===== src/rtl/encoder_spi_resp.sv =====
// Encoder-side SPI responder: step/dir position counter, snapshot on cs request, framed serial reply on miso.
// Optional macro ENC_RESP_CRC_EN appends an inverted 6-bit CRC (x^6+x+1, seed 0) after the status bits.
module encoder_spi_resp #(
    parameter int POS_W       = 12,
    parameter int ACK_CYC     = 2,
    parameter int TIMEOUT_CYC = 4
) (
    input  logic             sck,
    input  logic             rst,
    input  logic             cs,
    output logic             miso,
    input  logic             step,
    input  logic             dir,
    input  logic             pos_load,
    input  logic [POS_W-1:0] pos_load_val,
    input  logic             err_in,
    input  logic             warn_in,
    output logic             busy,
    output logic             frame_done,
    output logic [POS_W-1:0] pos
);

`ifdef ENC_RESP_CRC_EN
    localparam int FRAME_W = POS_W + 8;
`else
    localparam int FRAME_W = POS_W + 2;
`endif
    localparam int CNT_MAX0 = (ACK_CYC > TIMEOUT_CYC) ? ACK_CYC : TIMEOUT_CYC;
    localparam int CNT_MAX  = (FRAME_W > CNT_MAX0) ? FRAME_W : CNT_MAX0;
    localparam int CNT_W    = $clog2(CNT_MAX + 1);

    typedef enum logic [2:0] {IDLE, ACK, START, DATA, TIMEOUT} state_t;

    state_t               state, state_nx;
    logic [CNT_W-1:0]     cnt, cnt_nx;
    logic [FRAME_W-1:0]   shift, shift_nx;
    logic [FRAME_W-1:0]   frame_word;
    logic                 miso_nx;
    logic [POS_W+1:0]     payload;

    assign payload = {pos, ~err_in, ~warn_in};

`ifdef ENC_RESP_CRC_EN
    function automatic logic [5:0] crc6(input logic [POS_W+1:0] msg);
        logic [5:0] c;
        logic       fb;
        c = '0;
        for (int i = POS_W + 1; i >= 0; i--) begin
            fb = c[5] ^ msg[i];
            c  = {c[4:0], 1'b0};
            if (fb) c = c ^ 6'h03;
        end
        return c;
    endfunction

    assign frame_word = {payload, ~crc6(payload)};
`else
    assign frame_word = payload;
`endif

    // Counter keeps running in every state; the snapshot takes the value before this cycle's update.
    always_ff @(posedge sck) begin
        if (rst)
            pos <= '0;
        else if (pos_load)
            pos <= pos_load_val;
        else if (step)
            pos <= dir ? pos - POS_W'(1) : pos + POS_W'(1);
    end

    always_ff @(posedge sck) begin
        if (rst) begin
            state <= IDLE;
            cnt   <= '0;
            shift <= '0;
            miso  <= 1'b1;
        end else begin
            state <= state_nx;
            cnt   <= cnt_nx;
            shift <= shift_nx;
            miso  <= miso_nx;
        end
    end

    always_comb begin
        state_nx = state;
        cnt_nx   = cnt;
        shift_nx = shift;
        miso_nx  = 1'b1;
        case (state)
            IDLE: begin
                if (!cs) begin
                    state_nx = ACK;
                    cnt_nx   = CNT_W'(ACK_CYC - 1);
                    shift_nx = frame_word;
                end
            end
            ACK: begin
                miso_nx = 1'b0;
                if (cnt == '0) state_nx = START;
                else           cnt_nx   = cnt - CNT_W'(1);
            end
            START: begin
                state_nx = DATA;
                cnt_nx   = CNT_W'(FRAME_W - 1);
            end
            DATA: begin
                miso_nx  = shift[FRAME_W-1];
                shift_nx = {shift[FRAME_W-2:0], 1'b0};
                if (cnt == '0) begin
                    state_nx = TIMEOUT;
                    cnt_nx   = CNT_W'(TIMEOUT_CYC - 1);
                end else begin
                    cnt_nx = cnt - CNT_W'(1);
                end
            end
            TIMEOUT: begin
                miso_nx = 1'b0;
                if (cnt == '0) state_nx = IDLE;
                else           cnt_nx   = cnt - CNT_W'(1);
            end
            default: state_nx = IDLE;
        endcase
    end

    assign busy       = (state != IDLE);
    assign frame_done = (state == TIMEOUT) && (cnt == '0);

endmodule


===== config.mk =====
export PLATFORM = asap7
export DESIGN_NAME = encoder_spi_resp
export DESIGN_NICKNAME = d
export VERILOG_FILES = /design/src/rtl/encoder_spi_resp.sv
export SDC_FILE = /design/constraint.sdc
export NUM_CORES = 1
export LEC_CHECK = 0
export BUFFER_PORTS_ARGS = -buffer_cell BUFx2_ASAP7_75t_R
export CORE_MARGIN = 1
export CORE_UTILIZATION = 35
export CORNER = BC
export DETAILED_ROUTE_END_ITERATION = 10
export PLACE_DENSITY = 0.56
export SETUP_SLACK_MARGIN = 40.0
export SLEW_MARGIN = 20
export SYNTH_ARGS = -nofsm -noshare
export SYNTH_HDL_FRONTEND = slang
export SYNTH_SLANG_ARGS = --single-unit

===== constraint.sdc =====
# times in ps, capacitances in fF
create_clock -name sck -period 360 [get_ports sck]
set_input_delay 36 -clock sck [delete_from_list [all_inputs] [get_ports sck]]
set_output_delay 36 -clock sck [all_outputs]
set_load 2 [all_outputs]

Yosys cells after proc, flatten, opt, wreduce, memory -nomap -nowiden:

Index checks and enable logic that the tools add are counted.

* register bits after elaboration: 34
* input bits: 20
* output and inout bits: 15

* add/sub/neg operators: 3
* equal/unequal tests: 9
* multiplexer cells: 15
* bitwise operators: 2
* reductions and logical operators: 11

Operators with widths (number)
* $mux W12: 3
* $pmux W14 S2: 1
* $pmux W4 S4: 1
* $pmux W3 S5: 1
* $mux W14: 1
* $add A12 B1 Y12 const B: 1
* $mux W3: 4
* $mux W4: 3
* $sub A12 B1 Y12 const B: 1
* $ne A2 B2 Y1 const B: 5
* $eq A3 B2 Y1 const B: 2
* $logic_not A4 Y1: 1
* $reduce_and A4 Y1: 1
* $reduce_bool A2 Y1: 2
* $reduce_bool A4 Y1: 1
* $sub A4 B1 Y4 const B: 1
* $eq A3 B1 Y1 const B: 1
* $eq A3 B3 Y1 const B: 1
* $logic_not A3 Y1: 1
* $reduce_and A3 Y1: 1
* $reduce_bool A3 Y1: 1
* $not A1 Y1: 2
* $pmux W1 S2: 1
* $reduce_and A2 Y1: 1
* other kinds (2): 2

Logic depth before layout (Yosys ltp):

Gate-level depths: netlist (run 1).

* word-level depth: 4
* mapped depth: 8
* gate-level depth less buffers: 7

Least setup slack after synthesis (run 1):

Ideal clock, no wire load.

* kind: reg2reg
* from: register pos[0]
* to: register pos[10]
* setup time: 15.1 ps
* arrival: 222.0 ps
* required time: 344.9 ps
* slack: 122.9 ps
* stages on the path, launching flop included: 9
* period minus slack after synthesis: 237.1 ps
* cell sequence: DFFHQNx1 -> INVx1 -> FAx1 -> BUFx6f -> OR4x1 -> OR4x1 -> AO32x1 -> XNOR2x1 -> AO22x2

* longest elaborated chain between the ends: 4
* elaborated cells on any way between the ends: 5
* classes of those cells: add/sub: 2; mux: 3

Ends and longest elaborated chain
* start: declaration: line 20 `output logic [POS_W-1:0] pos`
* start signal: assignment: line 66 `pos <= pos_load_val;`
* start signal: assignment: line 68 `pos <= dir ? pos - POS_W'(1) : pos + POS_W'(1);`
* $add A12 B1 Y12 / $sub A12 B1 Y12 (equally long branches): line 68
* $mux W12 *: line 68
* $mux W12 *: line 67 `else if (step)`
* $mux W12 *: line 65 `else if (pos_load)`

Mark *: on every way between the ends. The rest lies on a longest branch, timed or not. The select of a mux whose other input is x is not followed.
A chain may end at the register's enable or synchronous reset.

Worst setup path after layout (run 1):

Ends and elaborated chain as after synthesis.

==> results of run 1 <==
[worst min-delay path, stage by stage]
cell	delay [ps]
BUFx2	11
NAND2x1	7
AOI21x1	7
[placed cells by master (no fill, tap or decap), types with 2 or more instances in the layout]
| master | n |
|---|---|
| DFFHQNx1 | 34 |
| AND5x1 | 4 |
| BUFx2 | 40 |
| OAI21x1 | 5 |
| NOR3x1 | 4 |
| XOR2x2 | 2 |
| INVx1 | 28 |
| AND3x1 | 7 |
| NAND3x1 | 2 |
| NAND2x1 | 8 |
| AO32x1 | 7 |
| AND2x2 | 10 |
| AO21x1 | 16 |
| OR3x1 | 13 |
| AOI221x1 | 2 |
| AO22x1 | 6 |
| OR4x1 | 6 |
| AND4x1 | 6 |
| AOI21x1 | 18 |
| XNOR2x2 | 8 |
| XNOR2x1 | 2 |
| AO221x1 | 14 |
| OA21x2 | 9 |
| OA211x2 | 9 |
| NOR2x1 | 16 |
| OR2x2 | 3 |
[path summary, 6_finish.rpt]
path                   start       end  slack (ps)  cells past startpoint
min          pos_load_val[6]    pos[6]           9                      3
min reg2reg         shift[4]  shift[4]          36                      1
max                   pos[0]   pos[10]         108                      7
max reg2reg           pos[0]   pos[10]         108                      7
[report_power, final]
part	switching, mW	internal [mW]
combinational	0.125	0.119
sequential	0.0469	0.200
clock	0.0495	0.0476
total	0.221	0.367
[layer usage]
layer	wire length, um	vias to the layer above	part of all wire, %	track usage [%]
M4	43	25	6.4	1.77
M5	25	0	3.7	1.93
M3	310	121	46	10.9
M1	-	996	-	-
M6	0	0	0	0
M2	293	1419	44	15.0
M7	0	-	0	0
[cell families after synthesis]
family          Yosys count
flops                    34
simple gates             80
compound gates           89
xor+xnor                 12
fa+ha+maj                 1
buf+inv                  53
[cell type report]
cell class                      instances  area [um2]  area share [%]
Multi-Input combinational cell        182        20.6            55.5
Tap cell                               72        2.10            5.66
Timing Repair Buffer                   34        2.48            6.69
Clock buffer                            8       0.787            2.12
Sequential cell                        34        9.91            26.8
Inverter                               28        1.22            3.30
[through the flow]
stage                     util [%]  instance area (um2)  setup WS, ps
after floorplan                  -                 33.7           123
after global placement        38.2                 36.3           113
after detailed placement      38.2                 36.3           109
after CTS                     39.0                 37.1           111
after global routing          39.0                 37.1           101
final                         39.0                 37.1           108
[sequential cells by signal, indices dropped and copies added, names as in the netlist]
name and count:
pos 12, shift 14, cnt 4, miso 1
state 3
==> impl_metrics.json, run 1 <==
{
  "status": "completed",
  "grt_pass1_wl_um": 1090,
  "wl_um": 673,
  "setup_tns_ps": 0,
  "die-area_um2": 140,
  "ir_drop_mv": 3.18,
  "finalSetupViolCount": 0,
  "avgSynthCellArea_um2": 0.125,
  "place_hpwl_um": 481,
  "die_w_um": 11.8,
  "wl_per_cell_um": 1.88,
  "slowest_delay_ps": 56,
  "drt_iter0_drc": 68,
  "port_buffers": 34,
  "netlist.area_leader.share_pct": 29.4,
  "drv_slew": 0,
  "required_ps": 391,
  "die_h_um": 11.8,
  "fin_nets": 306,
  "max_freq_mhz": 3970,
  "synthAdderAreaFrac_pct": 0.605,
  "ctsHoldBuffers": 0,
  "start_kind": "register",
  "synthCells": 269,
  "min_period_over_period_pct": 69.9,
  "grt.total_usage_pct": 6.02,
  "max-cap-violations": 0,
  "critical_path_arrival_ps": 283,
  "finalHoldViolCount": 0,
  "grt_setup_unrepaired": "false",
  "synth_comb_area_leader": "compound AO/OA/AOI/OAI gates",
  "tritoncts": "built",
  "hold_class": "input port to register",
  "synth_area_um2": 33.7,
  "powerDensity_mw_per_mm2": 15900,
  "numCtsBuffers": 5,
  "slew_headroom_pct": 67.7,
  "antenna_cells": 0,
  "critical_path.endpoint_type": "register",
  "root_buffer": "BUFx2",
  "synth_common_cells": "34 x DFFHQNx1, 28 x INVx1, 19 x BUFx2, 18 x AOI21x1",
  "p_leak_nw": 20.1,
  "critPathMaxFanout": 7,
  "synth_warnings": 1,
  "grt_max_degree": 25,
  "async_reset_ff_share_pct": 0,
  "vias": 2561,
  "synth-main-ff-cell": "DFFHQNx1",
  "start_util_pct": 35.5,
  "ctsResizeCount": 0,
  "cts_setup_buffers": 0,
  "rows": 36,
  "drive_above_1_share_pct": 30.1,
  "clock_skew_ps": 2.73,
  "finalPower_mw": 0.588,
  "yosysUniqueCellTypes": 33,
  "ios": 35,
  "ys_ff_latch": 34,
  "grt_overflow_total": 0,
  "ant_nets": 0,
  "critPathKind": "register to register",
  "synthSimpleGateAreaFrac_pct": 23.0,
  "crit_path_frequent_cell": "OR4x1",
  "tightest_slew_ps": 103,
  "seq_area_frac_synth_pct": 29.4,
  "yosysTopAreaCell": "DFFHQNx1",
  "critical-path-top-delay-family": "simple AND/OR/NAND/NOR gates",
  "first_global_vias": 2284,
  "timing.hold.ws_ps": 9.16,
  "area_delta_synth_final_pct": 9.90,
  "crit_chain": "INVx1 > FAx1 > OR4x1 > OR4x1 > AO32x1 > XNOR2x1 > AO22x2",
  "syn_nets": 290,
  "yosysMostFrequentCell": "DFFHQNx1",
  "worstSkewPairLatency_ps": 38,
  "h-tree-depth": 2,
  "globalplace.congestion": 0.534,
  "first_pass_iters": 3,
  "critPathSlowestCell": "DFFHQNx1",
  "path_clk_slew_ps": 24,
  "clock_sinks": 34,
  "dpl.cell_count": 350,
  "crit_buf_inv": 1,
  "ys_top_cells_by_area": "DFFHQNx1 29%, AOI21x1 6.2%, AO221x1 6.1%, AO21x1 4.2%, NOR2x1 4.2%",
  "clockBufferDepth": 2,
  "n_fill_cell": 495,
  "viasPerCell": 7.15,
  "synth_compound_area_share_pct": 31.6,
  "core_area_um2": 95.0,
  "period_needed_ps": 252,
  "final_cells": 358,
  "drcViolationCount": 0,
  "synth_xor_area_share_pct": 5.79
}
No activity file was read; power rests on OpenSTA's default activity.
==> inputs of run 2 (changes only) <==
PLACE_DENSITY = 0.58   (was 0.56)
clock period = 210 ps   (was 360 ps; I/O delays follow)
==> impl_metrics.json, run 2 (same netlist as run 1, synthesis figures left out) <==
{
  "finalSetupViolCount": 0,
  "max-cap-violations": 0,
  "max_freq_mhz": 5010,
  "top_register": "shift",
  "first_global_vias": 2506,
  "layout_common_cells": "41 x BUFx2, 40 x BUFx3, 25 x DFFHQNx1",
  "grt_max_degree": 20,
  "ios": 35,
  "place_hpwl_um": 525,
  "largest_reg_flops": 14,
  "clockBufferDepth": 2,
  "crit_path_frequent_cell": "XNOR2x2",
  "utilization_pct": 45.0,
  "min_period_over_period_pct": 95.1,
  "vias": 2797,
  "slowest_delay_ps": 48,
  "root_buffer": "BUFx2",
  "critical_path_arrival_ps": 233,
  "finalPower_mw": 1.16,
  "final_common_cell": "BUFx2",
  "rows": 36,
  "globalplace.congestion": 0.551,
  "reg2regPathDepth": 8,
  "ir_drop_mv": 5.95,
  "die-area_um2": 140,
  "finalHoldViolCount": 0,
  "port_buffers": 34,
  "grt_pass1_wl_um": 1180,
  "tightest_slew_ps": 79.7,
  "crit_chain": "INVx3 > FAx1 > BUFx3 > BUFx6f > XNOR2x2 > AND2x4 > XNOR2x2 > OA211x2",
  "p_leak_nw": 27.1,
  "seq_area_um2": 10.0,
  "path_clk_slew_ps": 25,
  "clock_skew_ps": 3.81,
  "grt_overflow_total": 0,
  "n_fill_cell": 489,
  "drt_iter0_drc": 74,
  "drcViolationCount": 0,
  "wl_per_cell_um": 1.84,
  "area_delta_synth_final_pct": 26.8,
  "multi_input_area_um2": 21.2,
  "critPathKind": "register to register",
  "drive_above_1_share_pct": 46.7,
  "wl_um": 749,
  "die_h_um": 11.8,
  "viasPerCell": 6.86,
  "m2_length_um": 315,
  "ant_nets": 0,
  "clock_sinks": 34,
  "crit_start": "pos[0]",
  "grt_setup_unrepaired": "true",
  "biggestRegsByFlops": "shift (14), pos (12), cnt (4)",
  "tritoncts": "built",
  "grt.total_usage_pct": 6.51,
  "start_kind": "register",
  "critical_path.endpoint_type": "register",
  "start_util_pct": 35.5,
  "die_w_um": 11.8,
  "min-delay-start": "err_in",
  "first_pass_iters": 2,
  "slew_headroom_pct": 75.1,
  "numCtsBuffers": 5,
  "status": "completed",
  "core_area_um2": 95.0,
  "r2r_slack_ps": 10,
  "worstReg2RegEnd": "pos[2]",
  "period_needed_ps": 200,
  "drv_slew": 0,
  "m3_length_um": 362,
  "hold_class": "input port to register",
  "critPathSlowestCell": "DFFHQNx2",
  "worstSkewPairLatency_ps": 39,
  "hold_depth": 3,
  "m4_length_um": 46,
  "required_ps": 244,
  "fin_nets": 356,
  "antenna_cells": 0,
  "reg2reg_from": "pos[0]",
  "critPathMaxFanout": 4,
  "min_to": "shift[1]",
  "h-tree-depth": 2,
  "powerDensity_mw_per_mm2": 27000
}
==> run 2: cell type report <==
class | count | share of cell area, %
timing repair buffer | 84 | 17.1
inverter | 28 | 3.14
sequential | 34 | 23.5
tap | 72 | 4.91
multi-input combinational | 182 | 49.5
clock buffer | 8 | 1.84
==> run 2: power by group <==
| part | total [mW] | leakage [nW] | switching [mW] | internal, mW |
|---|---|---|---|---|
| Combinational | 0.598 | 20.6 | 0.287 | 0.311 |
| Clock | 0.168 | 0.576 | 0.0862 | 0.0815 |
| Sequential | 0.391 | 5.83 | 0.0447 | 0.346 |
==> run 2: through the flow <==
stage	setup WS (ps)	hold slack (ps)	TNS [ps]	area (um2)	std cells
floorplan	-9.16	24.0	-9.16	33.8	269
global placement	6.62	35.3	0	38.1	370
detailed placement	5.56	35.6	0	38.1	370
CTS	9.59	2.72	0	41.4	403
global route	5.52	1.28	0	42.8	408
finish	10.3	3.55	0	42.8	408
==> run 2: worst max-delay path by stage <==
stage                    to  slack (ps)  depth (start not counted)
global placement     pos[6]           7                          8
global route         pos[4]           6                          8
detailed placement   pos[6]           6                          8
floorplan           pos[10]          -9                          8
CTS                  pos[6]          10                          8
finish               pos[2]          10                          8
==> run 2: layer usage <==
layer	global-route usage, %	vias to the layer above	share of wire, %
M7	0	-	0
M6	0	0	0
M5	1.72	0	3.3
M4	1.77	28	6.1
M1	-	1096	-
M3	12.8	133	48
M2	15.4	1540	42
==> run 2: timing repair <==
action,CTS,global route
cloned,0,1
setup buffers,22,4
endpoints found under the hold margin,4,0
resized for setup,10,20
setup endpoints to repair,17,27
pin swaps,11,10
hold buffers,3,0
==> run 2: worst max-delay path, delay by kind of cell (launching register included) <==
family                     cells  cell delay [ps]
DFF                            1               48
and+or+nand+nor                1               13
buffers and inverters          3               44
adders and majority gates      1               26
xor gates and xnor gates       2               44
AOI/OAI and AO/OA              1               18
==> inputs of run 3 (changes only) <==
ABC_AREA = 1   (was unset)
BUFFER_PORTS_ARGS = unset   (was -buffer_cell BUFx2_ASAP7_75t_R)
DONT_BUFFER_PORTS = 1   (was unset)
PLACE_DENSITY = 0.54   (was 0.58)
==> impl_metrics.json, run 3 <==
{
  "crit_path_frequent_cell": "NOR2x1",
  "vias": 2533,
  "placed_cell_area_um2": 36.6,
  "tritoncts": "built",
  "synth_warnings": 1,
  "start_util_pct": 36.1,
  "ant_nets": 0,
  "antenna_cells": 0,
  "fin_nets": 343,
  "crit_chain": "INVx2 > FAx1 > NOR2x1 > AO21x2 > NAND2x2 > NAND2x1 > NOR2x1 > OAI21x1 > AOI21x1",
  "ir_drop_mv": 9.29,
  "grt_overflow_total": 0,
  "grt_pass1_wl_um": 1140,
  "drv_slew": 0,
  "h-tree-depth": 2,
  "biggestRegsByFlops": "shift (14), pos (12), cnt (4)",
  "hold_class": "input port to register",
  "pre_cts_ws_ps": 17.4,
  "drive_above_1_share_pct": 35.9,
  "ys_ff_latch": 34,
  "critPathSlowestCell": "DFFHQNx1",
  "wl_um": 696,
  "die_w_um": 12.0,
  "status": "complete, but fails checks",
  "timing.hold.ws_ps": -25.1,
  "syn_nets": 307,
  "final_common_cell": "INVx1",
  "clock_power_share_pct": 19.3,
  "globalplace.congestion": 0.505,
  "layout_common_cells": "43 x INVx1, 36 x AOI21x1, 31 x DFFHQNx1",
  "synthSimpleGateAreaFrac_pct": 18.3,
  "powerDensity_mw_per_mm2": 30000,
  "setup_tns_ps": 0,
  "top_register": "shift",
  "synthCells": 286,
  "p_int_mw": 0.775,
  "synth_xor_area_share_pct": 7.94,
  "largest_reg_flops": 14,
  "ios": 35,
  "grt_max_degree": 24,
  "reg2reg_from": "pos[1]",
  "crit_path_end": "pos[8]",
  "r2r_slack_ps": 26,
  "critPathMaxFanout": 5,
  "crit_start": "pos[1]",
  "ys_top_cells_by_area": "DFFHQNx1 28%, AOI21x1 12%, INVx1 6.1%, AO221x1 5.4%, OA21x2 5.3%",
  "critical-path-top-delay-family": "flip-flops",
  "power.net_switching_mw": 0.446,
  "numCtsBuffers": 5,
  "max_freq_mhz": 5430,
  "async_reset_ff_share_pct": 0,
  "p_leak_nw": 24.5,
  "critical_path_arrival_ps": 215,
  "clock_sinks": 34,
  "period_needed_ps": 184,
  "first_pass_iters": 4,
  "clock_skew_ps": 3.82,
  "synth_comb_area_leader": "compound AO/OA/AOI/OAI gates",
  "synth_area_um2": 34.9,
  "seqPwrFrac_pct": 33.3,
  "grt_setup_unrepaired": "true",
  "first_global_vias": 2396,
  "reg2regPathDepth": 9,
  "slew_headroom_pct": 75.7,
  "path_clk_slew_ps": 28,
  "finalHoldViolCount": 22,
  "area_delta_synth_final_pct": 16.8,
  "yosysMostFrequentCell": "INVx1",
  "clockBufferDepth": 2,
  "synthAdderAreaFrac_pct": 0.585,
  "synth_compound_area_share_pct": 35.3,
  "cp.depth": 9,
  "worstSkewPairLatency_ps": 40,
  "avgSynthCellArea_um2": 0.122,
  "violations": "hold timing",
  "sw_frac_of_total_pct": 36.5,
  "viasPerCell": 6.41,
  "worstReg2RegEnd": "pos[8]",
  "utilization_pct": 42.2,
  "synth-main-ff-cell": "DFFHQNx1",
  "die-area_um2": 144,
  "place_hpwl_um": 511,
  "crit_buf_inv": 1,
  "critical_path.endpoint_type": "register",
  "grt.total_usage_pct": 5.98,
  "drcViolationCount": 0,
  "start_kind": "register",
  "rows": 36,
  "yosysTopAreaCell": "DFFHQNx1",
  "critPathKind": "register to register",
  "drt_iter0_drc": 28,
  "tightest_slew_ps": 77.9,
  "seq_area_frac_synth_pct": 28.4,
  "core_area_um2": 96.6,
  "port_buffers": 0,
  "required_ps": 240,
  "fin_area_um2": 40.8,
  "synth_common_cells": "49 x INVx1, 36 x AOI21x1, 34 x DFFHQNx1, 19 x NAND2x1, 18 x OA21x2",
  "power_frac_comb_pct": 47.4,
  "netlist.area_leader.share_pct": 28.4,
  "yosysUniqueCellTypes": 31,
  "min_period_over_period_pct": 87.7,
  "wl_per_cell_um": 1.76,
  "die_h_um": 12.0,
  "slowest_delay_ps": 45,
  "max-cap-violations": 0,
  "root_buffer": "BUFx2",
  "setup_ws_ps": 25.7,
  "finalSetupViolCount": 0
}
[run 3: changes by cell type after synthesis, sizes merged, moves of 7 or more]
cell	delta
INV	+24
AOI21	+18
BUF	-14
NAND2	+14
OR3	-11
XOR2	+11
OA21	+9
OA211	-7
[run 3: layer usage]
layer | up-vias | wire (um) | global-route usage, % | part of all wire [%]
M1 | 1025 | - | - | -
M2 | 1395 | 288 | 13.6 | 41
M3 | 82 | 338 | 11.7 | 49
M4 | 31 | 45 | 2.06 | 6.5
M5 | 0 | 24 | 1.66 | 3.4
M6 | 0 | 0 | 0 | 0
M7 | - | 0 | 0 | 0
[run 3: per-stage QoR]
stage	instances	total power, mW
after floorplan	286	0.885
after global placement	354	0.927
after detailed placement	354	0.925
after CTS	390	1.19
after global routing	395	1.26
final	395	1.22
[run 3: cell families (layout without fill, tap and decap cells)]
logic type,after synthesis,in the layout
buf+inv,63,100
flops,34,34
fa+ha+maj,1,1
compound gates,106,106
simple gates,65,65
xor+xnor,17,17
[run 3: how the worst min path moves through the flow]
stage | from | endpoint | slack (ps) | depth (start not counted)
floorplan | pos_load_val[7] | pos[7] | 25 | 2
global placement | rst | state[1] | 19 | 1
detailed placement | rst | pos[8] | 19 | 1
CTS | rst | cnt[0] | -25 | 1
global route | rst | cnt[3] | -28 | 1
finish | rst | cnt[0] | -25 | 1
[run 3: worst reg2reg max path: cells and delay by family (launching register included)]
kind	cells	stage delay [ps]
buffers and inverters	1	15
AO/OA/AOI/OAI	3	45
AND/OR/NAND/NOR	4	44
adder cells (fa/ha/maj)	1	25
flip-flops	1	45
[run 3: repair_timing]
| item | CTS | global route |
|---|---|---|
| hold buffers | 15 | 1 |
| endpoints found under the setup margin | 20 | 25 |
| gates resized for setup | 7 | 8 |
| hold endpoints to repair | 29 | 23 |
| pin swaps | 10 | 6 |
| gates cloned | 0 | 0 |
| setup buffers | 13 | 4 |
[run 3: area by class of cell]
| type | instances | area [um2] |
|---|---|---|
| multi-input combinational | 189 | 21.8 |
| tap | 72 | 2.10 |
| sequential | 34 | 9.96 |
| timing repair buffer | 40 | 3.32 |
| fill | 475 | 55.8 |
| clock buffer | 8 | 1.15 |
| inverter | 52 | 2.41 |
[run 3: power by group through the flow]
stage / Sequential (mW) / Combinational (mW) / Clock (mW)
after floorplan: 0.415 / 0.471 / 0
after global placement: 0.421 / 0.506 / 0
after detailed placement: 0.420 / 0.505 / 0
after CTS: 0.407 / 0.548 / 0.237
after global routing: 0.412 / 0.608 / 0.245
final: 0.407 / 0.579 / 0.235
